This run uses the IHP SG13G2 PDK with a modified .lib file. The gates' delay, capacitance and power values were changed, so the results differ from those of the original IHP SG13G2. The other PDK files (.lef, .gds, wire RC) are unchanged.

<file path="config.mk">
export PLATFORM = ihp-sg13g2
export DESIGN_NAME = icache
export DESIGN_NICKNAME = d
export VERILOG_FILES = /design/src/rtl/icache.sv
export SDC_FILE = /design/constraint.sdc
export NUM_CORES = 1
export LEC_CHECK = 0
export BUFFER_PORTS_ARGS = -buffer_cell sg13g2_buf_2
export CAP_MARGIN = 20
export CORE_ASPECT_RATIO = 0.6
export CORE_MARGIN = 24
export CORE_UTILIZATION = 55
export CTS_CLUSTER_DIAMETER = 60
export DETAILED_ROUTE_END_ITERATION = 16
export LIB_FILES = /design/modified/sg13g2_stdcell_typ_1p20V_25C.lib
export PLACE_DENSITY = 0.75
export SLEW_MARGIN = 10
export SYNTH_ARGS = -nofsm -noshare
export SYNTH_HDL_FRONTEND = slang
export SYNTH_SLANG_ARGS = --single-unit
export TNS_END_PERCENT = 10
</file>
<file path="constraint.sdc">
create_clock -name CLK -period 1.2 [get_ports CLK]
set_input_delay 0.06 -clock CLK [delete_from_list [all_inputs] [get_ports CLK]]
set_output_delay 0.06 -clock CLK [all_outputs]
set_load 0.01 [all_outputs]
</file>
<file path="src/rtl/icache.sv">
`default_nettype none
// ============================================================================
// Module      : icache
// Description : Direct-mapped, one-word-per-frame instruction cache with a
//               single outstanding fill to the memory controller.
// Revision    : 1.0 - initial release
// ============================================================================
module icache #(
    parameter int SETS  = 16,
    parameter int IDX_W = 4
) (
    input  logic        CLK,
    input  logic        RST,
    input  logic        imemREN,
    input  logic [31:0] imemaddr,
    output logic        ihit,
    output logic [31:0] imemload,
    output logic        iREN,
    output logic [31:0] iaddr,
    input  logic        iwait,
    input  logic [31:0] iload
);

    localparam int TAG_W = 30 - IDX_W;

    localparam logic [0:0] IDLE  = 1'b0;
    localparam logic [0:0] FETCH = 1'b1;

    logic [0:0]       r_state;
    logic [SETS-1:0]  r_valid;
    logic [TAG_W-1:0] r_tag  [SETS];
    logic [31:0]      r_data [SETS];
    logic [31:0]      r_miss_addr;

    logic [IDX_W-1:0] w_idx;
    logic [TAG_W-1:0] w_tag;
    logic [IDX_W-1:0] w_fill_idx;
    logic [TAG_W-1:0] w_fill_tag;
    logic             w_hit;
    logic             w_fill;
    logic [1:0]       w_unused_offset;

    assign w_idx           = imemaddr[IDX_W+1:2];
    assign w_tag           = imemaddr[31:IDX_W+2];
    assign w_fill_idx      = r_miss_addr[IDX_W+1:2];
    assign w_fill_tag      = r_miss_addr[31:IDX_W+2];
    assign w_unused_offset = imemaddr[1:0];

    assign w_hit  = imemREN & r_valid[w_idx] & (r_tag[w_idx] == w_tag);
    assign w_fill = (r_state == FETCH) & ~iwait;

    // Control state and valid bits are the only reset state; the arrays are not.
    always_ff @(posedge CLK or posedge RST) begin
        if (RST) begin
            r_state     <= IDLE;
            r_valid     <= '0;
            r_miss_addr <= 32'h0;
        end else begin
            case (r_state)
                IDLE: begin
                    if (imemREN && !w_hit) begin
                        r_state     <= FETCH;
                        r_miss_addr <= {imemaddr[31:2], 2'b00};
                    end
                end
                FETCH: begin
                    if (!iwait) begin
                        r_valid[w_fill_idx] <= 1'b1;
                        r_state             <= IDLE;
                    end
                end
                default: r_state <= IDLE;
            endcase
        end
    end

    // A reset forces IDLE asynchronously, so w_fill is low and nothing is written.
    always_ff @(posedge CLK) begin
        if (w_fill) begin
            r_tag[w_fill_idx]  <= w_fill_tag;
            r_data[w_fill_idx] <= iload;
        end
    end

    assign ihit     = (r_state == IDLE) & w_hit;
    assign imemload = ihit ? r_data[w_idx] : 32'h0;
    assign iREN     = (r_state == FETCH);
    assign iaddr    = iREN ? r_miss_addr : 32'h0;

endmodule
`default_nettype wire
</file>
<file path="ihp-sg13g2_excerpts/config.mk">
# Some lines of ihp-sg13g2/config.mk
# The design's config.mk overrides what is set with ?=.
export DONT_USE_CELLS += \
sg13g2_lgcp_1 \
sg13g2_sighold \
sg13g2_slgcp_1 \
sg13g2_dfrbp_2
export IO_PLACER_V ?= Metal2
export IO_PLACER_H ?= Metal3
export CORE_MARGIN ?= 17.5
export PLACE_DENSITY ?= 0.65
export MIN_ROUTING_LAYER    ?= Metal2
export MAX_ROUTING_LAYER    ?= Metal5
</file>
<file path="ihp-sg13g2_excerpts/tech.lef">
# Some lines of ihp-sg13g2/lef/sg13g2_tech.lef
LAYER Metal2
  TYPE ROUTING ;
  DIRECTION VERTICAL ;
  PITCH 0.48 ;
  WIDTH 0.20 ;
END Metal2
LAYER Metal3
  TYPE ROUTING ;
  DIRECTION HORIZONTAL ;
  PITCH 0.42 ;
  WIDTH 0.20 ;
END Metal3
LAYER Metal4
  TYPE ROUTING ;
  DIRECTION VERTICAL ;
  PITCH 0.48 ;
  WIDTH 0.20 ;
END Metal4
LAYER Metal5
  TYPE ROUTING ;
  DIRECTION HORIZONTAL ;
  PITCH 0.42 ;
  WIDTH 0.20 ;
END Metal5
# Some lines of ihp-sg13g2/lef/sg13g2_stdcell.lef
SITE CoreSite
  CLASS CORE ;
  SIZE 0.48 BY 3.78 ;
END CoreSite
</file>
<file path="ihp-sg13g2_excerpts/setRC.tcl">
# Some lines of ihp-sg13g2/setRC.tcl
# kohm/um and pF/um, for estimates until the routed wires are extracted.
set_layer_rc -layer Metal2 -resistance 2.53519E-03 -capacitance 1.69121E-04
set_layer_rc -layer Metal3 -resistance 1.54329E-03 -capacitance 1.82832E-04
set_layer_rc -layer Metal4 -resistance 6.31424E-04 -capacitance 1.66454E-04
set_layer_rc -layer Metal5 -resistance 6.84051E-04 -capacitance 8.57431E-05
set_wire_rc -signal -resistance 2.07259E-03 -capacitance 1.73072E-04
set_wire_rc -clock -resistance 2.48603E-03 -capacitance 1.44812E-04
</file>
<file path="ihp-sg13g2_excerpts/modified/cells.lib">
/* Modified .lib (not the original IHP SG13G2 values) */
/* An excerpt, not the whole library; the values are the modified ones that the flow read. Cells:
   for some kinds of gate, the type with the most total area after synthesis (run 1). It also covers
   part of the worst setup path after layout (run 1). Delay tables are given for some arcs of that
   path, cut to the rows and columns near its slews and loads. Of an arc's conditions, only those
   that set its delay on the path are kept. The other tables are samples, cut to their first index
   points. Other cells, attributes and tables are omitted. */
/* /design/modified/sg13g2_stdcell_typ_1p20V_25C.lib (modified) */
library (sg13g2_stdcell_typ_1p20V_25C) {
  delay_model : table_lookup;
  capacitive_load_unit (1,pf);
  leakage_power_unit : "1pW";
  time_unit : "1ns";
  voltage_unit : "1V";
  nom_voltage : 1.2;
  power_lut_template (POWER_7x7ds1) {
    variable_1 : input_transition_time;
    variable_2 : total_output_net_capacitance;
  }
  lu_table_template (TIMING_DELAY_7x7ds1) {
    variable_1 : input_net_transition;
    variable_2 : total_output_net_capacitance;
  }
  power_lut_template (passive_POWER_7x1ds1) {
    variable_1 : input_transition_time;
  }
  cell (sg13g2_a221oi_1) {
    area : 14.5152;
    pin (Y) {
      direction : "output";
      function : "!((A1*A2)+(B1*B2)+C1)";
      timing () {
        related_pin : "A2";
        timing_sense : negative_unate;
        timing_type : combinational;
        when : "(A1 * B1 * !B2 * !C1)";
        cell_rise (TIMING_DELAY_7x7ds1) {
          index_1 ("0.0186, 0.0966");
          index_2 ("0.001, 0.0234");
          values ( \
            "0.106759, 0.286451", \
            "0.133999, 0.314823" \
          );
        }
      }
    }
    pin (A1) {
      direction : "input";
      capacitance : 0.00305555;
    }
    pin (A2) {
      direction : "input";
      capacitance : 0.00309254;
    }
    pin (B1) {
      direction : "input";
      capacitance : 0.00301227;
    }
    pin (B2) {
      direction : "input";
      capacitance : 0.00311121;
    }
    pin (C1) {
      direction : "input";
      capacitance : 0.00294158;
    }
  }
  cell (sg13g2_a22oi_1) {
    area : 10.8486;
    cell_leakage_power : 249.957;
    pin (Y) {
      direction : "output";
      function : "!((A1*A2)+(B1*B2))";
    }
    pin (A1) {
      direction : "input";
      capacitance : 0.00319672;
    }
    pin (A2) {
      direction : "input";
      capacitance : 0.00318856;
    }
    pin (B1) {
      direction : "input";
      capacitance : 0.00312901;
    }
    pin (B2) {
      direction : "input";
      capacitance : 0.00310585;
    }
  }
  cell (sg13g2_and2_1) {
    area : 9.072;
    cell_leakage_power : 159.628;
    pin (X) {
      direction : "output";
      function : "(A*B)";
      timing () {
        related_pin : "A";
        timing_sense : positive_unate;
        timing_type : combinational;
        cell_rise (TIMING_DELAY_7x7ds1) {
          index_1 ("0.0186, 0.0966");
          index_2 ("0.001, 0.0234");
          values ( \
            "0.0563529, 0.11482", \
            "0.0837141, 0.143008" \
          );
        }
      }
    }
    pin (A) {
      direction : "input";
      capacitance : 0.00287309;
    }
    pin (B) {
      direction : "input";
      capacitance : 0.00286582;
    }
  }
  cell (sg13g2_buf_1) {
    area : 7.2576;
    cell_leakage_power : 243.801;
    pin (X) {
      direction : "output";
      function : "A";
      internal_power () {
        related_pin : "A";
        rise_power (POWER_7x7ds1) {
          index_1 ("0.0186, 0.0966");
          index_2 ("0.001, 0.0234");
          values ( \
            "0.00640015, 0.00685935", \
            "0.00609622, 0.0064726" \
          );
        }
      }
    }
    pin (A) {
      direction : "input";
      capacitance : 0.00205968;
    }
  }
  cell (sg13g2_buf_2) {
    area : 9.072;
    pin (X) {
      direction : "output";
      function : "A";
      timing () {
        related_pin : "A";
        timing_sense : positive_unate;
        timing_type : combinational;
        cell_fall (TIMING_DELAY_7x7ds1) {
          index_1 ("0.0186, 0.0966");
          index_2 ("0.001, 0.0468, 0.078");
          values ( \
            "0.0323553, 0.064961, 0.0835842", \
            "0.0515842, 0.084879, 0.103547" \
          );
        }
      }
    }
    pin (A) {
      direction : "input";
      capacitance : 0.00238353;
    }
  }
  cell (sg13g2_dfrbpq_1) {
    area : 48.9888;
    cell_leakage_power : 775.984;
    pin (Q) {
      direction : "output";
      function : "IQ";
      timing () {
        related_pin : "CLK";
        timing_sense : non_unate;
        timing_type : rising_edge;
        cell_rise (TIMING_DELAY_7x7ds1) {
          index_1 ("0.0186, 0.0966, 0.174");
          index_2 ("0.001, 0.0234, 0.039");
          values ( \
            "0.0844085, 0.11964, 0.143031", \
            "0.104697, 0.140239, 0.163692", \
            "0.118558, 0.154035, 0.177482" \
          );
        }
      }
    }
    pin (CLK) {
      direction : "input";
      capacitance : 0.00337901;
      internal_power () {
        rise_power (passive_POWER_7x1ds1) {
          index_1 ("0.0186, 0.0966");
          values ( \
            "0.0134771, 0.0130058" \
          );
        }
      }
    }
    pin (D) {
      direction : "input";
      capacitance : 0.00173194;
    }
    pin (RESET_B) {
      direction : "input";
      capacitance : 0.00620573;
    }
    ff (IQ,IQN) {
      clear : "RESET_B'";
      clocked_on : "CLK";
      next_state : "D";
    }
  }
  cell (sg13g2_inv_1) {
    area : 5.4432;
    cell_leakage_power : 104.585;
    pin (Y) {
      direction : "output";
      function : "!(A)";
      timing () {
        related_pin : "A";
        timing_sense : negative_unate;
        timing_type : combinational;
        cell_rise (TIMING_DELAY_7x7ds1) {
          index_1 ("0.0186, 0.0966");
          index_2 ("0.001, 0.0234, 0.039");
          values ( \
            "0.0168631, 0.0696155, 0.105072", \
            "0.0326634, 0.104451, 0.14132" \
          );
        }
      }
    }
    pin (A) {
      direction : "input";
      capacitance : 0.00295347;
    }
  }
  cell (sg13g2_mux2_1) {
    area : 18.144;
    cell_leakage_power : 440.947;
    pin (X) {
      direction : "output";
      function : "(!S*A0)+(S*A1)";
      internal_power () {
        related_pin : "S";
        rise_power (POWER_7x7ds1) {
          index_1 ("0.0186, 0.0966");
          index_2 ("0.001, 0.0234, 0.039");
          values ( \
            "0.0109829, 0.0114434, 0.0114767", \
            "0.0108724, 0.0113095, 0.0113802" \
          );
        }
      }
    }
    pin (A0) {
      direction : "input";
      capacitance : 0.0025303;
    }
    pin (A1) {
      direction : "input";
      capacitance : 0.002625;
    }
    pin (S) {
      direction : "input";
      capacitance : 0.00459578;
    }
  }
  cell (sg13g2_mux4_1) {
    area : 38.1024;
    pin (X) {
      direction : "output";
      function : "(A0*(!S0*!S1))+(A1*(S0*!S1))+(A2*(!S0*S1))+(A3*(S0*S1))";
      timing () {
        related_pin : "S0";
        timing_sense : negative_unate;
        timing_type : combinational;
        when : "(A2 * !A3 * S1)";
        cell_fall (TIMING_DELAY_7x7ds1) {
          index_1 ("0.0186, 0.0966");
          index_2 ("0.001, 0.0234");
          values ( \
            "0.114953, 0.16271", \
            "0.138313, 0.185986" \
          );
        }
      }
    }
    pin (A0) {
      direction : "input";
      capacitance : 0.00253198;
    }
    pin (A1) {
      direction : "input";
      capacitance : 0.00251136;
    }
    pin (A2) {
      direction : "input";
      capacitance : 0.00253076;
    }
    pin (A3) {
      direction : "input";
      capacitance : 0.00258696;
    }
    pin (S0) {
      direction : "input";
      capacitance : 0.00750639;
    }
    pin (S1) {
      direction : "input";
      capacitance : 0.00456643;
    }
  }
  cell (sg13g2_nand2b_1) {
    area : 9.072;
    cell_leakage_power : 169.776;
    pin (Y) {
      direction : "output";
      function : "!(!A_N*B)";
    }
    pin (A_N) {
      direction : "input";
      capacitance : 0.00219734;
    }
    pin (B) {
      direction : "input";
      capacitance : 0.00296486;
    }
  }
  cell (sg13g2_nand4_1) {
    area : 10.8864;
    pin (Y) {
      direction : "output";
      function : "!(A*B*C*D)";
      timing () {
        related_pin : "B";
        timing_sense : negative_unate;
        timing_type : combinational;
        cell_fall (TIMING_DELAY_7x7ds1) {
          index_1 ("0.0186, 0.0966, 0.174, 0.3294");
          index_2 ("0.001, 0.0234");
          values ( \
            "0.0356116, 0.124599", \
            "0.0485522, 0.140613", \
            "0.057768, 0.155798", \
            "0.071084, 0.183414" \
          );
        }
      }
    }
    pin (A) {
      direction : "input";
      capacitance : 0.00281361;
    }
    pin (B) {
      direction : "input";
      capacitance : 0.00295013;
    }
    pin (C) {
      direction : "input";
      capacitance : 0.00296849;
    }
    pin (D) {
      direction : "input";
      capacitance : 0.00293935;
    }
  }
  cell (sg13g2_nor2b_2) {
    area : 12.7008;
    cell_leakage_power : 339.498;
    pin (Y) {
      direction : "output";
      function : "!(A+!B_N)";
    }
    pin (A) {
      direction : "input";
      capacitance : 0.00612538;
    }
    pin (B_N) {
      direction : "input";
      capacitance : 0.00289491;
    }
  }
  cell (sg13g2_nor3_2) {
    area : 16.3296;
    pin (Y) {
      direction : "output";
      function : "!(A+B+C)";
      timing () {
        related_pin : "A";
        timing_sense : negative_unate;
        timing_type : combinational;
        cell_fall (TIMING_DELAY_7x7ds1) {
          index_1 ("0.0186, 0.0966");
          index_2 ("0.001, 0.0468");
          values ( \
            "0.0176026, 0.0543201", \
            "0.037931, 0.0859422" \
          );
        }
      }
    }
    pin (A) {
      direction : "input";
      capacitance : 0.00622047;
    }
    pin (B) {
      direction : "input";
      capacitance : 0.00621194;
    }
    pin (C) {
      direction : "input";
      capacitance : 0.0060176;
    }
  }
  cell (sg13g2_o21ai_1) {
    area : 9.072;
    cell_leakage_power : 288.739;
    pin (Y) {
      direction : "output";
      function : "!((A1+A2)*B1)";
      timing () {
        related_pin : "B1";
        timing_sense : negative_unate;
        timing_type : combinational;
        when : "(!A1 * A2)";
        cell_fall (TIMING_DELAY_7x7ds1) {
          index_1 ("0.0186, 0.0966, 0.174");
          index_2 ("0.001, 0.0234");
          values ( \
            "0.0225941, 0.0928115", \
            "0.0379758, 0.12203", \
            "0.0461438, 0.147007" \
          );
        }
      }
    }
    pin (A1) {
      direction : "input";
      capacitance : 0.0034727;
    }
    pin (A2) {
      direction : "input";
      capacitance : 0.00344082;
    }
    pin (B1) {
      direction : "input";
      capacitance : 0.00330592;
    }
  }
  cell (sg13g2_or2_1) {
    area : 9.072;
    cell_leakage_power : 183.832;
    pin (X) {
      direction : "output";
      function : "(A+B)";
    }
    pin (A) {
      direction : "input";
      capacitance : 0.00224656;
    }
    pin (B) {
      direction : "input";
      capacitance : 0.00209038;
    }
  }
  cell (sg13g2_or4_1) {
    area : 14.5152;
    pin (X) {
      direction : "output";
      function : "(A+B+C+D)";
      timing () {
        related_pin : "B";
        timing_sense : positive_unate;
        timing_type : combinational;
        cell_fall (TIMING_DELAY_7x7ds1) {
          index_1 ("0.0186, 0.0966");
          index_2 ("0.001, 0.0234, 0.039");
          values ( \
            "0.155939, 0.230702, 0.266166", \
            "0.178752, 0.253649, 0.289269" \
          );
        }
      }
    }
    pin (A) {
      direction : "input";
      capacitance : 0.00235494;
    }
    pin (B) {
      direction : "input";
      capacitance : 0.00227241;
    }
    pin (C) {
      direction : "input";
      capacitance : 0.00224259;
    }
    pin (D) {
      direction : "input";
      capacitance : 0.00216788;
    }
  }
  cell (sg13g2_tiehi) {
    area : 7.2576;
    cell_leakage_power : 88.2605;
    pin (L_HI) {
      direction : "output";
      function : "1";
    }
  }
  cell (sg13g2_xnor2_1) {
    area : 14.5152;
    cell_leakage_power : 395.377;
    pin (Y) {
      direction : "output";
      function : "!(A^B)";
      timing () {
        related_pin : "B";
        timing_sense : non_unate;
        timing_type : combinational;
        cell_rise (TIMING_DELAY_7x7ds1) {
          index_1 ("0.0186, 0.0966");
          index_2 ("0.001, 0.0234");
          values ( \
            "0.0320552, 0.122543", \
            "0.0512986, 0.147032" \
          );
        }
      }
    }
    pin (A) {
      direction : "input";
      capacitance : 0.00646506;
    }
    pin (B) {
      direction : "input";
      capacitance : 0.00585156;
    }
  }
}
</file>
Results with the modified .lib:
### Yosys cells after proc, flatten, opt, wreduce, memory -nomap -nowiden

Memory sizes are Yosys's and may differ from the RTL's.
Index checks and enable logic that the tools add are counted.

* bits in writable memories: 928
* memory bits (read-only): 0
* bits of input ports: 68
* bits in latches: 0
* flip-flop bits (word level): 47
* word-level logic and storage cells: 32
* output and inout bits: 66
* memories: 2

Memory list
* r_data: depth 16, width 32, rd ports 1, clocked after Yosys merged registers in 0, wr ports 1, line 32 `logic [31:0] r_data [SETS];`
* r_tag: depth 16, width 26, rd ports 1, clocked after Yosys merged registers in 0, wr ports 1, line 31 `logic [TAG_W-1:0] r_tag [SETS];`

* div/mod/pow operators: 0
* reduce and logical (&&, ||, !) cells: 5
* mux-type cells: 11
* equality and inequality tests: 1
* add/subtract/negate cells: 0
* order comparisons: 3
* shift-type cells: 0
* bitwise logic cells: 7
* multipliers: 0

Operator list (number)
* 32-bit two-way mux: 2
* 26-bit == test: 1
* 16-bit bitwise OR: 1
* 4-bit by 5-bit < comparator with 1-bit output (second input constant): 2
* 1-bit two-way mux: 6
* 1-bit AND: 4
* 1-bit binary-select mux with 4-bit select: 1
* 1-bit demux with 4-bit select: 1
* 4-bit by 1-bit >= comparator with 1-bit output (second input constant): 1
* 2-bit AND reduction: 2
* 1-bit logical AND: 2
* 1-bit inverter: 2
* 1-bit case mux with 2 select lines: 1
* 1-bit zero test: 1

### Longest topological paths before layout

Gate-level depths: netlist (run 1).

* depth in word-level cells: 8
* depth in mapped cells: 15
* depth with buffers taken out: 9

### Worst setup path before layout (run 1)

Ideal clock, no wire load.

* kind: input to output
* start: input port imemaddr[4]
* end: output port imemload[10]
* buffers on the path: 5
* stages: 13
* required time: 1140 ps
* setup slack: 169 ps
* arrival time: 971 ps
* path through: buf_16 > buf_16 > buf_16 > mux4_1 > mux2_1 > mux2_1 > nor4_1 > and4_1 > nand3b_1 > or4_1 > buf_4 > buf_16 > nor2b_2

* word-level cells in the longest chain between the ends: 6

Ends and longest elaborated chain
* from (decl): line 15 `input logic [31:0] imemaddr,`
* branches (longest 5 deep; another with memory read 16 x 26 bit)
* 32-bit two-way mux (*): line 86 `assign imemload = ihit ? r_data[w_idx] : 32'h0;`
* to (decl): line 17 `output logic [31:0] imemload,`

Every way passes the cells marked *. The select of a mux whose other input is x is not followed.

### Worst setup path in the final report (run 1)

* start: input port imemaddr[4]
* end: output port imemload[7]

Same word-level chain as after synthesis.

### Use of the excerpt's cells after synthesis (run 1)

Cells by type
* dfrbpq_1: number 975, area of all instances 47764.1 um^2
* mux2_1: number 1032, area of all instances 18724.6 um^2
* mux4_1: number 254, area of all instances 9678.0 um^2
* buf_1: number 286, area of all instances 2075.7 um^2
* xnor2_1: number 27, area of all instances 391.9 um^2
* nor2b_2: number 29, area of all instances 368.3 um^2
* and2_1: number 38, area of all instances 344.7 um^2
* nand2b_1: number 20, area of all instances 181.4 um^2
* buf_2: number 10, area of all instances 90.7 um^2
* o21ai_1: number 10, area of all instances 90.7 um^2
* nor3_2: number 4, area of all instances 65.3 um^2
* a22oi_1: number 6, area of all instances 65.1 um^2
* or2_1: number 7, area of all instances 63.5 um^2
* a221oi_1: number 4, area of all instances 58.1 um^2
* nand4_1: number 5, area of all instances 54.4 um^2
* inv_1: number 9, area of all instances 49.0 um^2
* or4_1: number 1, area of all instances 14.5 um^2
* tiehi: number 1, area of all instances 7.3 um^2
* other types (21): number 162, area of all instances 2193.6 um^2
* all cells: number 2880, area of all instances 82281.0 um^2

### Worst setup path after layout (run 1), arc by arc

Extracted parasitics: loads include the wires, and delays are computed at the effective capacitance, not at the whole load.

* kind: input to output
* input arrival: 0.0600 ns

Arc by arc
* buf_2: timing arc A to X, edge in and out rise to rise, wire delay to the input 0.0002 ns, input transition 0.0005 ns, load capacitance 0.0448 pF, cell delay 0.0596 ns
* buf_8: timing arc A to X, edge in and out rise to rise, wire delay to the input 0.0017 ns, input transition 0.0530 ns, load capacitance 0.0119 pF, cell delay 0.0407 ns
* buf_2: timing arc A to X, edge in and out rise to rise, wire delay to the input 0.0001 ns, input transition 0.0112 ns, load capacitance 0.0871 pF, cell delay 0.0930 ns
* buf_4: timing arc A to X, edge in and out rise to rise, wire delay to the input 0.0018 ns, input transition 0.0971 ns, load capacitance 0.0124 pF, cell delay 0.0648 ns
* mux4_1: timing arc S0 to X, edge in and out rise to fall, wire delay to the input 0.0001 ns, input transition 0.0173 ns, load capacitance 0.0039 pF, cell delay 0.1208 ns
* nor2_1: timing arc B to Y, edge in and out fall to rise, wire delay to the input 0.0000 ns, input transition 0.0239 ns, load capacitance 0.0120 pF, cell delay 0.0686 ns
* nor3_2: timing arc A to Y, edge in and out rise to fall, wire delay to the input 0.0002 ns, input transition 0.0760 ns, load capacitance 0.0072 pF, cell delay 0.0387 ns
* xnor2_1: timing arc B to Y, edge in and out fall to rise, wire delay to the input 0.0000 ns, input transition 0.0250 ns, load capacitance 0.0170 pF, cell delay 0.0985 ns
* nand4_1: timing arc B to Y, edge in and out rise to fall, wire delay to the input 0.0004 ns, input transition 0.1130 ns, load capacitance 0.0050 pF, cell delay 0.0670 ns
* a221oi_1: timing arc A2 to Y, edge in and out fall to rise, wire delay to the input 0.0000 ns, input transition 0.0492 ns, load capacitance 0.0073 pF, cell delay 0.1682 ns
* o21ai_1: timing arc B1 to Y, edge in and out rise to fall, wire delay to the input 0.0001 ns, input transition 0.1406 ns, load capacitance 0.0047 pF, cell delay 0.0583 ns
* buf_2: timing arc A to X, edge in and out fall to fall, wire delay to the input 0.0000 ns, input transition 0.0435 ns, load capacitance 0.0187 pF, cell delay 0.0509 ns
* or4_1: timing arc B to X, edge in and out fall to fall, wire delay to the input 0.0006 ns, input transition 0.0217 ns, load capacitance 0.0195 pF, cell delay 0.2181 ns
* buf_8: timing arc A to X, edge in and out fall to fall, wire delay to the input 0.0008 ns, input transition 0.0848 ns, load capacitance 0.0433 pF, cell delay 0.0578 ns
* buf_16: timing arc A to X, edge in and out fall to fall, wire delay to the input 0.0012 ns, input transition 0.0174 ns, load capacitance 0.0649 pF, cell delay 0.0381 ns
* buf_2: timing arc A to X, edge in and out fall to fall, wire delay to the input 0.0028 ns, input transition 0.0152 ns, load capacitance 0.0201 pF, cell delay 0.0450 ns
* nor2b_2: timing arc A to Y, edge in and out fall to rise, wire delay to the input 0.0002 ns, input transition 0.0225 ns, load capacitance 0.0048 pF, cell delay 0.0289 ns
* buf_2: timing arc A to X, edge in and out rise to rise, wire delay to the input 0.0000 ns, input transition 0.0261 ns, load capacitance 0.0129 pF, cell delay 0.0412 ns

* arrival time: 1.4286 ns
* required time: 1.1400 ns
* setup slack: -0.2886 ns

Results with the modified .lib:
==> impl_metrics.sql, run 1 <==
INSERT INTO impl_metrics (metric_group, metric, value, unit) VALUES
('timing', 'finalSetupViolCount', '47', ''),
('timing', 'drv_fanout', '1', ''),
('die', 'top_level_ports', '134', ''),
('run_status', 'violations', 'max-fanout violations, negative setup slack', ''),
('timing', 'setup-tns-final', '-9.14', 'ns'),
('placement', 'place.detailed.instances', '4132', ''),
('global_routing', 'grt_pass1_wl', '234000', 'µm'),
('setup_path', 'crit_required', '1.14', 'ns'),
('setup_path', 'crit_arrival', '1.43', 'ns'),
('setup_path', 'start_to_end_type_of_the_worst_setup_path', 'input port to primary output', ''),
('setup_path', 'critical_path.slowest_cell', 'or4_1', ''),
('logic_synthesis', 'synth.yosys.warnings', '1', ''),
('setup_path', 'worst_setup_path_end_kind', 'primary output', ''),
('logic_synthesis', 'synth_largest_area_cell', 'dfrbpq_1', ''),
('timing', 'clock.fmax', '672', 'MHz'),
('pwr', 'p_leak', '6010', 'nW'),
('global_routing', 'grt.overflow.total', '0', ''),
('setup_path', 'crit_path_frequent_cell', 'buf_2', ''),
('timing', 'rsz_0062_raised_after_global_routing', 'true', ''),
('pwr', 'total_power', '137', 'mW'),
('setup_path', 'crit_path_start_kind', 'input port', ''),
('die', 'coreArea', '147000', 'µm²'),
('global_routing', 'via_count_of_the_first_global_routing_pass', '29400', ''),
('placement', 'globalplace.congestion', '0.472', ''),
('timing', 'hold_ws', '0.0621', 'ns'),
('timing', 'final_min_period', '1.49', 'ns'),
('route', 'detailedRoute.firstPassIterationCount', '4', ''),
('timing', 'finalMaxSlewViolations', '0', ''),
('die', 'n_tap_cell', '0', ''),
('die', 'std_cell_rows', '78', ''),
('logic_synthesis', 'syn_area_per_cell', '28.6', 'µm²'),
('clocking', 'clk_pin_slew_worst_paths', '0.01', 'ns'),
('route', 'dr_total_vias', '25900', ''),
('logic_synthesis', 'mappedNetlistArea', '82300', 'µm²'),
('logic_synthesis', 'netlist.area_leader.share', '58.0', '%'),
('global_routing', 'antenna_found_initial', '0', ''),
('setup_path', 'crit_path_max_incr_delay', '0.22', 'ns'),
('timing', 'max-slew-margin-rel', '88.7', '%'),
('route', 'remaining_drc_errors', '0', ''),
('timing', 'final_period_utilization', '124', '%'),
('layout', 'flow.area_growth_from_synthesis', '23.2', '%'),
('global_routing', 'grt_max_degree', '17', ''),
('logic_synthesis', 'ys_ff_latch', '975', ''),
('logic_synthesis', 'netlist_instances', '2880', ''),
('pwr', 'power_density', '1350', 'nW/µm²'),
('pwr', 'ir_drop', '22.1', 'mV'),
('clocking', 'ctsRootBufferMaster', 'buf_16', ''),
('placement', 'dpl-instance-area', '92000', 'µm²'),
('logic_synthesis', 'yosys-top-cells-area', 'dfrbpq_1 (58%), mux2_1 (23%), mux4_1 (12%), buf_1 (2.5%), buf_16 (0.66%)', ''),
('clocking', 'clock_sink_count', '975', ''),
('die', 'die_y', '348', 'µm'),
('clocking', 'cts_made_buffers', '172', ''),
('route', 'route.detailed.vias_per_inst', '5.93', ''),
('logic_synthesis', 'synth-seq-area-share', '58.0', '%'),
('layout', 'n_antenna_cell', '0', ''),
('clocking', 'max-clock-path-buffers', '4', ''),
('die', 'initial_core_util', '55.9', '%'),
('setup_path', 'cell_chain_critical_path', 'buf_2 > buf_8 > buf_2 > buf_4 > mux4_1 > nor2_1 > nor3_2 > xnor2_1 > nand4_1 > a221oi_1 > o21ai_1 > buf_2 > or4_1 > buf_8 > buf_16 > buf_2 > nor2b_2 > buf_2', ''),
('logic_synthesis', 'post_synth_num_cell_types', '39', ''),
('timing', 'worst_slack_setup_final', '-0.289', 'ns'),
('route', 'initial_drc_count', '908', ''),
('layout', 'layout.filler_cells', '6039', ''),
('die', 'die_width', '547', 'µm'),
('layout', 'layout.nets', '4437', ''),
('layout', 'instances_no_fill', '4377', ''),
('timing', 'hold_viol', '0', ''),
('clocking', 'clock_latency', '0.20', 'ns'),
('placement', 'hpwl', '117000', 'µm'),
('run_status', 'outcome', 'finished with violations', ''),
('layout', 'finalCoreUtilization', '68.9', '%'),
('clocking', 'htreeDepth', '5', '');
-- worst max-delay path: cells and delay by family --
kind            cells  cell delay (ns)
compound gates      2             0.23
mux                 1             0.12
simple gates        5             0.43
xor+xnor            1             0.10
buf+inv             9             0.48
-- sequential cells by signal, indices dropped and copies added, names as in the netlist --
register     flops
iREN             1
r_data         512
r_miss_addr     30
r_tag          416
r_valid         16
-- cells in the final DEF, fill, tap and decap left out, drive strengths merged --
master	n
a21o	1
or3	1
tiehi	928
dfrbpq	975
nand2b	20
nand4	5
dlygate4sd3	58
and3	3
mux4	254
or2	7
buf	845
xnor2	27
nor3	16
mux2	1032
nand3b	1
nand2	19
nor2	34
and2	38
and4	1
nor2b	41
a21oi	5
tielo	2
nand3	14
or4	1
xor2	6
nor4	11
a22oi	6
inv	12
a221oi	4
o21ai	10
-- synth_stat cells --
cell	count
a21o_1	1
a21oi_1	4
a21oi_2	1
a221oi_1	4
a22oi_1	6
and2_1	38
and3_1	3
and4_1	1
buf_1	286
buf_16	12
buf_2	10
buf_4	13
buf_8	13
dfrbpq_1	975
inv_1	9
inv_2	2
inv_4	1
mux2_1	1032
mux4_1	254
nand2_1	19
nand2b_1	20
nand3_1	14
nand3b_1	1
nand4_1	5
nor2_1	34
nor2b_1	12
nor2b_2	29
nor3_1	12
nor3_2	4
nor4_1	7
nor4_2	4
o21ai_1	10
or2_1	7
or3_1	1
or4_1	1
tiehi	1
tielo	1
xnor2_1	27
xor2_1	6
-- final timing paths --
kind	start	end	slack (ns)	cells past startpoint
max	imemaddr[4]	imemload[7]	-0.29	18
min	iload[10]	r_data[0][10]	0.06	3
max reg2reg	r_tag[9][7]	r_miss_addr[31]	0.03	13
min reg2reg	r_valid[14]	r_valid[14]	0.14	1
max in group asynchronous	RST	r_valid[9]	0.80	4
min in group asynchronous	RST	r_miss_addr[17]	0.23	3
-- routing by layer --
metal / up-vias / routed length, µm / GRT usage (%)
Metal5: - / 11 / 0
Metal4: 5 / 1490 / 0.0368
Metal3: 211 / 81300 / 20.0
Metal2: 12100 / 75600 / 22.4
Metal1: 13600 / - / -
-- logic make-up (layout without fill, tap and decap cells) --
| group | count (synthesis) | in the layout | synth area share [%] |
|---|---|---|---|
| flops | 975 | 975 | 58.0 |
| compound gates | 26 | 26 | 0.337 |
| buf+inv | 346 | 915 | 3.99 |
| mux | 1286 | 1286 | 34.5 |
| other cells | 2 | 930 | 0.0176 |
| simple gates | 212 | 212 | 2.51 |
| xor+xnor | 33 | 33 | 0.582 |
-- cell type report --
type / instances / area, µm² / share of cell area (%)
multi-input combinational: 1557 / 31300 / 30.8
clock buffer: 182 / 8140 / 8.03
inverter: 12 / 74.4 / 0.0734
tie: 930 / 6750 / 6.66
timing repair buffer: 721 / 7370 / 7.27
sequential: 975 / 47800 / 47.1
-- timing repair --
item / 4_1_cts / 5_1_grt
setup buffers: 2 / 3
hold endpoints to repair: 318 / 0
pin swaps: 4 / 3
setup endpoints to repair: 52 / 64
gates resized for setup: 12 / 11
cloned: 0 / 0
hold buffers: 58 / 0
-- where the power goes --
| group | switching [mW] | total (mW) | internal (mW) |
|---|---|---|---|
| Sequential | 4.76 | 81.6 | 76.8 |
| Clock | 10.8 | 35.3 | 24.4 |
| Combinational | 5.93 | 20.1 | 14.2 |
| Total | 21.5 | 137 | 115 |
Note: power is estimated with default switching activity, not from simulation.
==> inputs of run 2 (changes only) <==
Settings changed: CORE_MARGIN 24 to 17.
Results with the modified .lib:
==> run 2 against run 1 <==
  * The flow still finishes with violations (max-fanout violations, negative setup slack)
  * Register-to-register slack gained 0.02 ns
  * Die area is 6.5% lower
  * Utilization barely moved
  * Combinational power hardly changed
  * First-iteration DRC count grew 14%
  * Sequential power about the same
  * Global-route usage increased by 0.87 points
  * Worst hold slack gained 0.0090 ns
  * Worst setup slack gained 0.0099 ns
  * Non-clock buffer count increased by 17
  * Fmax grew 0.67%
==> impl_metrics.sql, run 2 (synthesis gave the netlist of run 1 again) <==
INSERT INTO impl_metrics (metric_group, metric, value, unit) VALUES
('route', 'total_routed_wire_length_on_the_metal2_layer', '75700', 'µm'),
('die', 'die_width', '533', 'µm'),
('global_routing', 'antenna_found_initial', '1', ''),
('run_status', 'outcome', 'finished with violations', ''),
('timing', 'worst_slack_setup_final', '-0.279', 'ns'),
('setup_path', 'start_to_end_type_of_the_worst_setup_path', 'flop to primary output', ''),
('layout', 'flow.area_growth_from_synthesis', '23.2', '%'),
('timing', 'clock.fmax', '676', 'MHz'),
('min_path', 'min_path_cells', '3', ''),
('route', 'route.antenna.remaining_nets', '0', ''),
('setup_path', 'crit_path_max_incr_delay', '0.22', 'ns'),
('timing', 'finalSetupViolCount', '33', ''),
('global_routing', 'via_count_of_the_first_global_routing_pass', '29700', ''),
('die', 'initial_core_util', '56.0', '%'),
('min_path', 'worst_hold_path_type', 'input port to flop', ''),
('route', 'metal3_length', '82000', 'µm'),
('clocking', 'max-clock-path-buffers', '4', ''),
('layout', 'largest_register', 'r_data', ''),
('global_routing', 'grt_max_degree', '17', ''),
('placement', 'place.detailed.instances', '4152', ''),
('setup_path', 'crit_required', '1.14', 'ns'),
('clocking', 'clock_latency', '0.20', 'ns'),
('layout', 'layout_commonest_cell', 'mux2_1', ''),
('route', 'wirelength', '159000', 'µm'),
('setup_path', 'reg2regPathDepth', '13', ''),
('timing', 'final_min_period', '1.48', 'ns'),
('setup_path', 'path_max_fanout', '6', ''),
('pwr', 'power_density', '1350', 'nW/µm²'),
('placement', 'numPortBuffers', '129', ''),
('layout', 'layout.area.seq', '47800', 'µm²'),
('die', 'top_level_ports', '134', ''),
('setup_path', 'crit_path_frequent_cell', 'buf_4', ''),
('route', 'dr_total_vias', '26100', ''),
('layout', 'largest_register_ffs', '512', ''),
('placement', 'dpl-instance-area', '92100', 'µm²'),
('setup_path', 'crit_arrival', '1.42', 'ns'),
('setup_path', 'critical_path.slowest_cell', 'or4_1', ''),
('timing', 'timing_worst_slew_pin_value', '0.294', 'ns'),
('global_routing', 'grt_pass1_wl', '235000', 'µm'),
('route', 'dr_wl_metal4', '1700', 'µm'),
('layout', 'layout.nets', '4454', ''),
('timing', 'finalMaxSlewViolations', '0', ''),
('global_routing', 'track_usage', '11.4', '%'),
('clocking', 'ctsRootBufferMaster', 'buf_16', ''),
('pwr', 'total_power', '137', 'mW'),
('route', 'remaining_drc_errors', '0', ''),
('placement', 'hpwl', '118000', 'µm'),
('route', 'route.detailed.vias_per_inst', '5.94', ''),
('route', 'detail_route.wl_per_cell', '36.3', 'µm'),
('setup_path', 'crit_path_start_kind', 'flop', ''),
('timing', 'max-slew-margin-rel', '88.3', '%'),
('clocking', 'cts_made_buffers', '172', ''),
('setup_path', 'worst_setup_path_end_kind', 'primary output', ''),
('timing', 'setup-tns-final', '-8.47', 'ns'),
('layout', 'post-route-cell-area', '101000', 'µm²'),
('timing', 'hold_ws', '0.0711', 'ns'),
('clocking', 'clock_sink_count', '975', ''),
('die', 'die_y', '334', 'µm'),
('clocking', 'clk_pin_slew_worst_paths', '0.01', 'ns'),
('clocking', 'cts_tree', 'done', ''),
('route', 'initial_drc_count', '1037', ''),
('layout', 'layout.filler_cells', '6046', ''),
('layout', 'mostFrequentLayoutCells', 'mux2_1 (1032), dfrbpq_1 (968), tiehi (928)', ''),
('setup_path', 'cell_chain_critical_path', 'mux4_1 > mux2_1 > o21ai_1 > and2_1 > nor4_2 > buf_1 > and4_1 > nand3b_1 > or4_1 > buf_4 > buf_4 > buf_4 > nor2b_2 > buf_2', ''),
('pwr', 'p_leak', '5990', 'nW'),
('layout', 'drive_above_1_share', '12.2', '%'),
('layout', 'instances_no_fill', '4394', ''),
('route', 'detailedRoute.firstPassIterationCount', '6', ''),
('placement', 'globalplace.congestion', '0.469', ''),
('timing', 'fin_skew', '0.0145', 'ns'),
('timing', 'rsz_0062_raised_after_global_routing', 'true', ''),
('die', 'design.die.area', '178000', 'µm²'),
('clocking', 'htreeDepth', '5', ''),
('layout', 'multiInputGateArea', '31300', 'µm²'),
('die', 'coreArea', '147000', 'µm²'),
('layout', 'largestRegisters', 'r_data (512), r_tag (416), r_miss_addr (30)', ''),
('die', 'std_cell_rows', '78', ''),
('global_routing', 'grt.overflow.total', '0', ''),
('run', 'timing.max_cap.violations', '0', ''),
('timing', 'drv_fanout', '1', ''),
('timing', 'final_period_utilization', '123', '%'),
('pwr', 'ir_drop', '24.4', 'mV'),
('timing', 'hold_viol', '0', ''),
('die', 'n_tap_cell', '0', ''),
('run_status', 'violations', 'max-fanout violations, negative setup slack', '');
## run 2: cell count changes in the layout (fill, tap and decap cells not counted), sizes merged
cell	change
antennanp	+1
buf	+16
## run 2: layout make-up
cell class / instances / share of cell area [%]
clock buffers: 181 / 8.02
inverters: 12 / 0.0734
diodes: 1 / 0.00537
flip-flops and latches: 975 / 47.1
repair buffers: 738 / 7.23
tie cells: 930 / 6.66
multi-input cells: 1557 / 30.9
## run 2: final timing paths
kind                         startpoint               to  slack (ns)
hold reg to reg             r_valid[12]      r_valid[12]        0.14
hold / removal                 iload[7]    r_data[12][7]        0.07
max in group asynchronous           RST  r_miss_addr[12]        0.77
setup reg to reg           r_tag[15][7]   r_miss_addr[4]        0.05
setup / recovery           r_tag[7][23]      imemload[4]       -0.28
min in group asynchronous           RST       r_valid[7]        0.24
## run 2: stage by stage
stage	utilization, %	setup WS (ns)
after floorplan	-	0.169
after global placement	62.6	-0.267
after detailed placement	62.6	-0.269
after CTS	68.8	-0.378
after global routing	68.9	-0.450
final	68.9	-0.279
## run 2: routing by layer
metal,GRT usage [%],share of wire [%]
Metal2,24.4,47
Metal3,21.5,51
Metal5,0,0
Metal4,0.0350,1.1
## run 2: power breakdown
part / internal (mW) / total [mW] / switching [mW]
clock: 24.4 / 35.1 / 10.7
sequential: 76.8 / 81.5 / 4.72
combinational: 14.3 / 20.4 / 6.11
## run 2: repair_timing
item                       4_1_cts  5_1_grt
hold endpoints to repair       304       10
setup endpoints to repair       33       64
resized for setup                5       17
pin swaps                        2        6
hold buffers                    56        2
setup buffers                    1        1
## run 2: critical path, delay by kind of cell (launching register included)
| kind | cells | cell delay [ns] |
|---|---|---|
| AND/OR/NAND/NOR | 6 | 0.60 |
| buffers and inverters | 5 | 0.26 |
| multiplexers | 2 | 0.21 |
| flip-flops | 1 | 0.10 |
| AO/OA/AOI/OAI | 1 | 0.06 |
==> inputs of run 3 (changes only) <==
Settings changed: PLACE_DENSITY 0.75 to default, PLACE_DENSITY_LB_ADDON from default to 0.3, SLEW_MARGIN 10 to 0.
Results with the modified .lib:
==> run 3 against run 2 <==
  * Largest power group unchanged
  * Critical path depth grew 8
  * Count of clock-buffer cells in the layout is the same
  * Global-route usage about the same
  * Routed wire length down 0.50%
  * Highest routed layer unchanged
  * The flow still finishes with violations (max-fanout violations, negative setup slack)
  * Sequential power is essentially flat
==> impl_metrics.sql, run 3 (synthesis gave the netlist of run 1 again) <==
INSERT INTO impl_metrics (metric_group, metric, value, unit) VALUES
('timing', 'rsz_0062_raised_after_global_routing', 'true', ''),
('clocking', 'cts_tree', 'done', ''),
('timing', 'finalSetupViolCount', '64', ''),
('global_routing', 'track_usage', '11.4', '%'),
('setup_path', 'cp.buffers_inverters', '13', ''),
('route', 'wirelength', '159000', 'µm'),
('die', 'coreArea', '147000', 'µm²'),
('route', 'detail_route.wl_per_cell', '36.0', 'µm'),
('global_routing', 'antenna_found_initial', '0', ''),
('route', 'remaining_drc_errors', '0', ''),
('timing', 'drv_fanout', '1', ''),
('layout', 'mostFrequentLayoutCells', 'mux2_1 (1031), dfrbpq_1 (971), tiehi (928)', ''),
('placement', 'dpl-instance-area', '92100', 'µm²'),
('min_path', 'beginning_of_the_worst_hold_path', 'r_valid[8]', ''),
('run_status', 'violations', 'max-fanout violations, negative setup slack', ''),
('setup_path', 'crit_path_max_incr_delay', '0.15', 'ns'),
('setup_path', 'critical_path.slowest_cell', 'mux4_1', ''),
('clocking', 'clk_pin_slew_worst_paths', '0.01', 'ns'),
('route', 'dr_wl_metal4', '1130', 'µm'),
('timing', 'final_period_utilization', '124', '%'),
('layout', 'post-route-cell-area', '101000', 'µm²'),
('layout', 'flow.area_growth_from_synthesis', '23.3', '%'),
('timing', 'timing_worst_slew_pin_value', '0.307', 'ns'),
('die', 'top_level_ports', '134', ''),
('setup_path', 'crit_arrival', '1.62', 'ns'),
('setup_path', 'crit_path_frequent_cell', 'buf_1', ''),
('timing', 'final_min_period', '1.49', 'ns'),
('setup_path', 'crit_path_start_kind', 'flop', ''),
('pwr', 'ir_drop', '36.6', 'mV'),
('route', 'metal3_length', '82400', 'µm'),
('setup_path', 'register_to_register_setup_slack', '-0.29', 'ns'),
('layout', 'drive_above_1_share', '12.5', '%'),
('route', 'detailedRoute.firstPassIterationCount', '5', ''),
('min_path', 'worst_hold_path_type', 'flop to flop', ''),
('die', 'std_cell_rows', '78', ''),
('layout', 'layout.filler_cells', '6001', ''),
('timing', 'fin_skew', '0.0148', 'ns'),
('die', 'n_tap_cell', '0', ''),
('die', 'design.die.area', '178000', 'µm²'),
('clocking', 'ctsRootBufferMaster', 'buf_16', ''),
('setup_path', 'worst_setup_path_end_kind', 'flop', ''),
('route', 'total_routed_wire_length_on_the_metal2_layer', '75200', 'µm'),
('layout', 'largest_register_ffs', '512', ''),
('timing', 'max-slew-margin-rel', '87.8', '%'),
('layout', 'layout.nets', '4469', ''),
('placement', 'post-place-ws', '-0.384', 'ns'),
('clocking', 'htreeDepth', '5', ''),
('setup_path', 'timing.critical_path.max_delay_family', 'buffers and inverters', ''),
('pwr', 'p_leak', '6000', 'nW'),
('global_routing', 'grt_pass1_wl', '235000', 'µm'),
('pwr', 'power_density', '1350', 'nW/µm²'),
('route', 'dr_total_vias', '26200', ''),
('route', 'route.antenna.remaining_nets', '0', ''),
('setup_path', 'crit_required', '1.34', 'ns'),
('layout', 'n_antenna_cell', '0', ''),
('layout', 'largestRegisters', 'r_data (512), r_tag (416), r_miss_addr (30)', ''),
('setup_path', 'path_max_fanout', '7', ''),
('setup_path', 'critical_path_cell_count', '22', ''),
('clocking', 'cts_made_buffers', '172', ''),
('clocking', 'max-clock-path-buffers', '4', ''),
('setup_path', 'reg2regPathDepth', '22', ''),
('min_path', 'min_path_cells', '1', ''),
('timing', 'worst_slack_setup_final', '-0.290', 'ns'),
('die', 'die_width', '533', 'µm'),
('route', 'initial_drc_count', '1071', ''),
('global_routing', 'via_count_of_the_first_global_routing_pass', '29600', ''),
('clocking', 'clock_sink_count', '975', ''),
('die', 'initial_core_util', '56.0', '%'),
('run_status', 'outcome', 'finished with violations', ''),
('setup_path', 'regToRegEndpoint', 'r_miss_addr[22]', ''),
('timing', 'finalMaxSlewViolations', '0', ''),
('die', 'die_y', '334', 'µm'),
('layout', 'layout_commonest_cell', 'mux2_1', ''),
('timing', 'hold_viol', '0', ''),
('layout', 'largest_register', 'r_data', ''),
('clocking', 'clock_latency', '0.20', 'ns'),
('layout', 'layout.area.seq', '47800', 'µm²'),
('setup_path', 'regToRegStartpoint', 'r_tag[5][6]', ''),
('layout', 'multiInputGateArea', '31300', 'µm²'),
('run', 'timing.max_cap.violations', '0', ''),
('placement', 'globalplace.congestion', '0.469', ''),
('setup_path', 'cell_chain_critical_path', 'mux4_1 > mux2_1 > xnor2_1 > nor2_2 > buf_2 > buf_1 > buf_1 > buf_1 > buf_1 > buf_1 > buf_1 > buf_1 > buf_1 > buf_1 > buf_1 > or3_1 > nor4_2 > nand4_1 > o21ai_1 > buf_2 > buf_8 > mux2_1', ''),
('timing', 'clock.fmax', '671', 'MHz'),
('placement', 'numPortBuffers', '129', ''),
('min_path', 'hold-path-endpoint', 'r_valid[8]', ''),
('global_routing', 'grt.overflow.total', '0', ''),
('setup_path', 'start_point_of_the_critical_path', 'r_tag[5][6]', ''),
('route', 'route.detailed.vias_per_inst', '5.94', ''),
('global_routing', 'grt_max_degree', '17', ''),
('setup_path', 'start_to_end_type_of_the_worst_setup_path', 'flop to flop', ''),
('placement', 'hpwl', '119000', 'µm');
-- run 3: changes by cell type in the layout (fill, tap and decap cells not counted), sizes merged --
| cell | previous run | this run |
|---|---|---|
| buf | 861 | 875 |
| antennanp | 1 | 0 |
| dlygate4sd3 | 58 | 59 |
-- run 3: through the flow --
step / util (%) / TNS [ns] / cells / hold WS (ns) / power (mW)
4_1_cts: 69.0 / -17.44 / 4407 / 0.0542 / 137
6_report: 69.0 / -17.20 / 4408 / 0.142 / 137
3_5_place_dp: 62.6 / -17.17 / 4153 / 0.141 / 102
5_1_grt: 69.0 / -24.39 / 4408 / 0.0660 / 141
3_3_place_gp: 62.6 / -11.71 / 4152 / 0.139 / 101
2_1_floorplan: - / 0 / 3808 / 0.134 / 95.9
-- run 3: what timing repair did --
| item | 4_1_cts | 5_1_grt |
|---|---|---|
| hold buffers | 59 | 0 |
| setup buffers | 16 | 4 |
| endpoints found under the hold margin | 272 | 0 |
| pin swaps | 5 | 9 |
| resized for setup | 21 | 9 |
| endpoints found under the setup margin | 54 | 64 |
| cloned | 0 | 0 |
-- run 3: layout make-up --
| class | count | share of cell area, % |
|---|---|---|
| timing repair buffer | 753 | 7.35 |
| sequential | 975 | 47.1 |
| inverter | 12 | 0.0733 |
| clock buffer | 181 | 8.01 |
| tie | 930 | 6.65 |
| multi-input combinational | 1557 | 30.8 |
-- run 3: how the worst max path moves through the flow --
stage | to | slack (ns)
after global routing | imemload[2] | -0.41
after CTS | imemload[2] | -0.30
after detailed placement | imemload[2] | -0.38
after global placement | imemload[2] | -0.23
final | r_miss_addr[22] | -0.29
after floorplan | imemload[10] | 0.17
-- run 3: worst register-to-register path, stage delays in order (launching register included) --
cell and delay [ns]:
dfrbpq_2 0.09, mux4_1 0.15, mux2_1 0.09, xnor2_1 0.09, nor2_2 0.05, buf_2 0.04, buf_1 0.03, buf_1 0.03
buf_1 0.03, buf_1 0.03, buf_1 0.03, buf_1 0.03, buf_1 0.03, buf_1 0.03, buf_1 0.03, buf_1 0.03
or3_1 0.13, nor4_2 0.10, nand4_1 0.06, o21ai_1 0.10, buf_2 0.07, buf_8 0.05, mux2_1 0.09
-- run 3: power breakdown --
| group | switching (mW) | internal (mW) |
|---|---|---|
| Clock | 10.8 | 24.4 |
| Combinational | 6.09 | 14.3 |
| Sequential | 4.87 | 76.8 |
| Total | 21.7 | 116 |
-- run 3: metal layers --
layer	track usage (%)	up-vias	part of all wire, %
Metal5	0	-	0
Metal4	0	0	0.71
Metal3	21.6	196	52
Metal2	24.2	12300	47
Metal1	-	13700	-
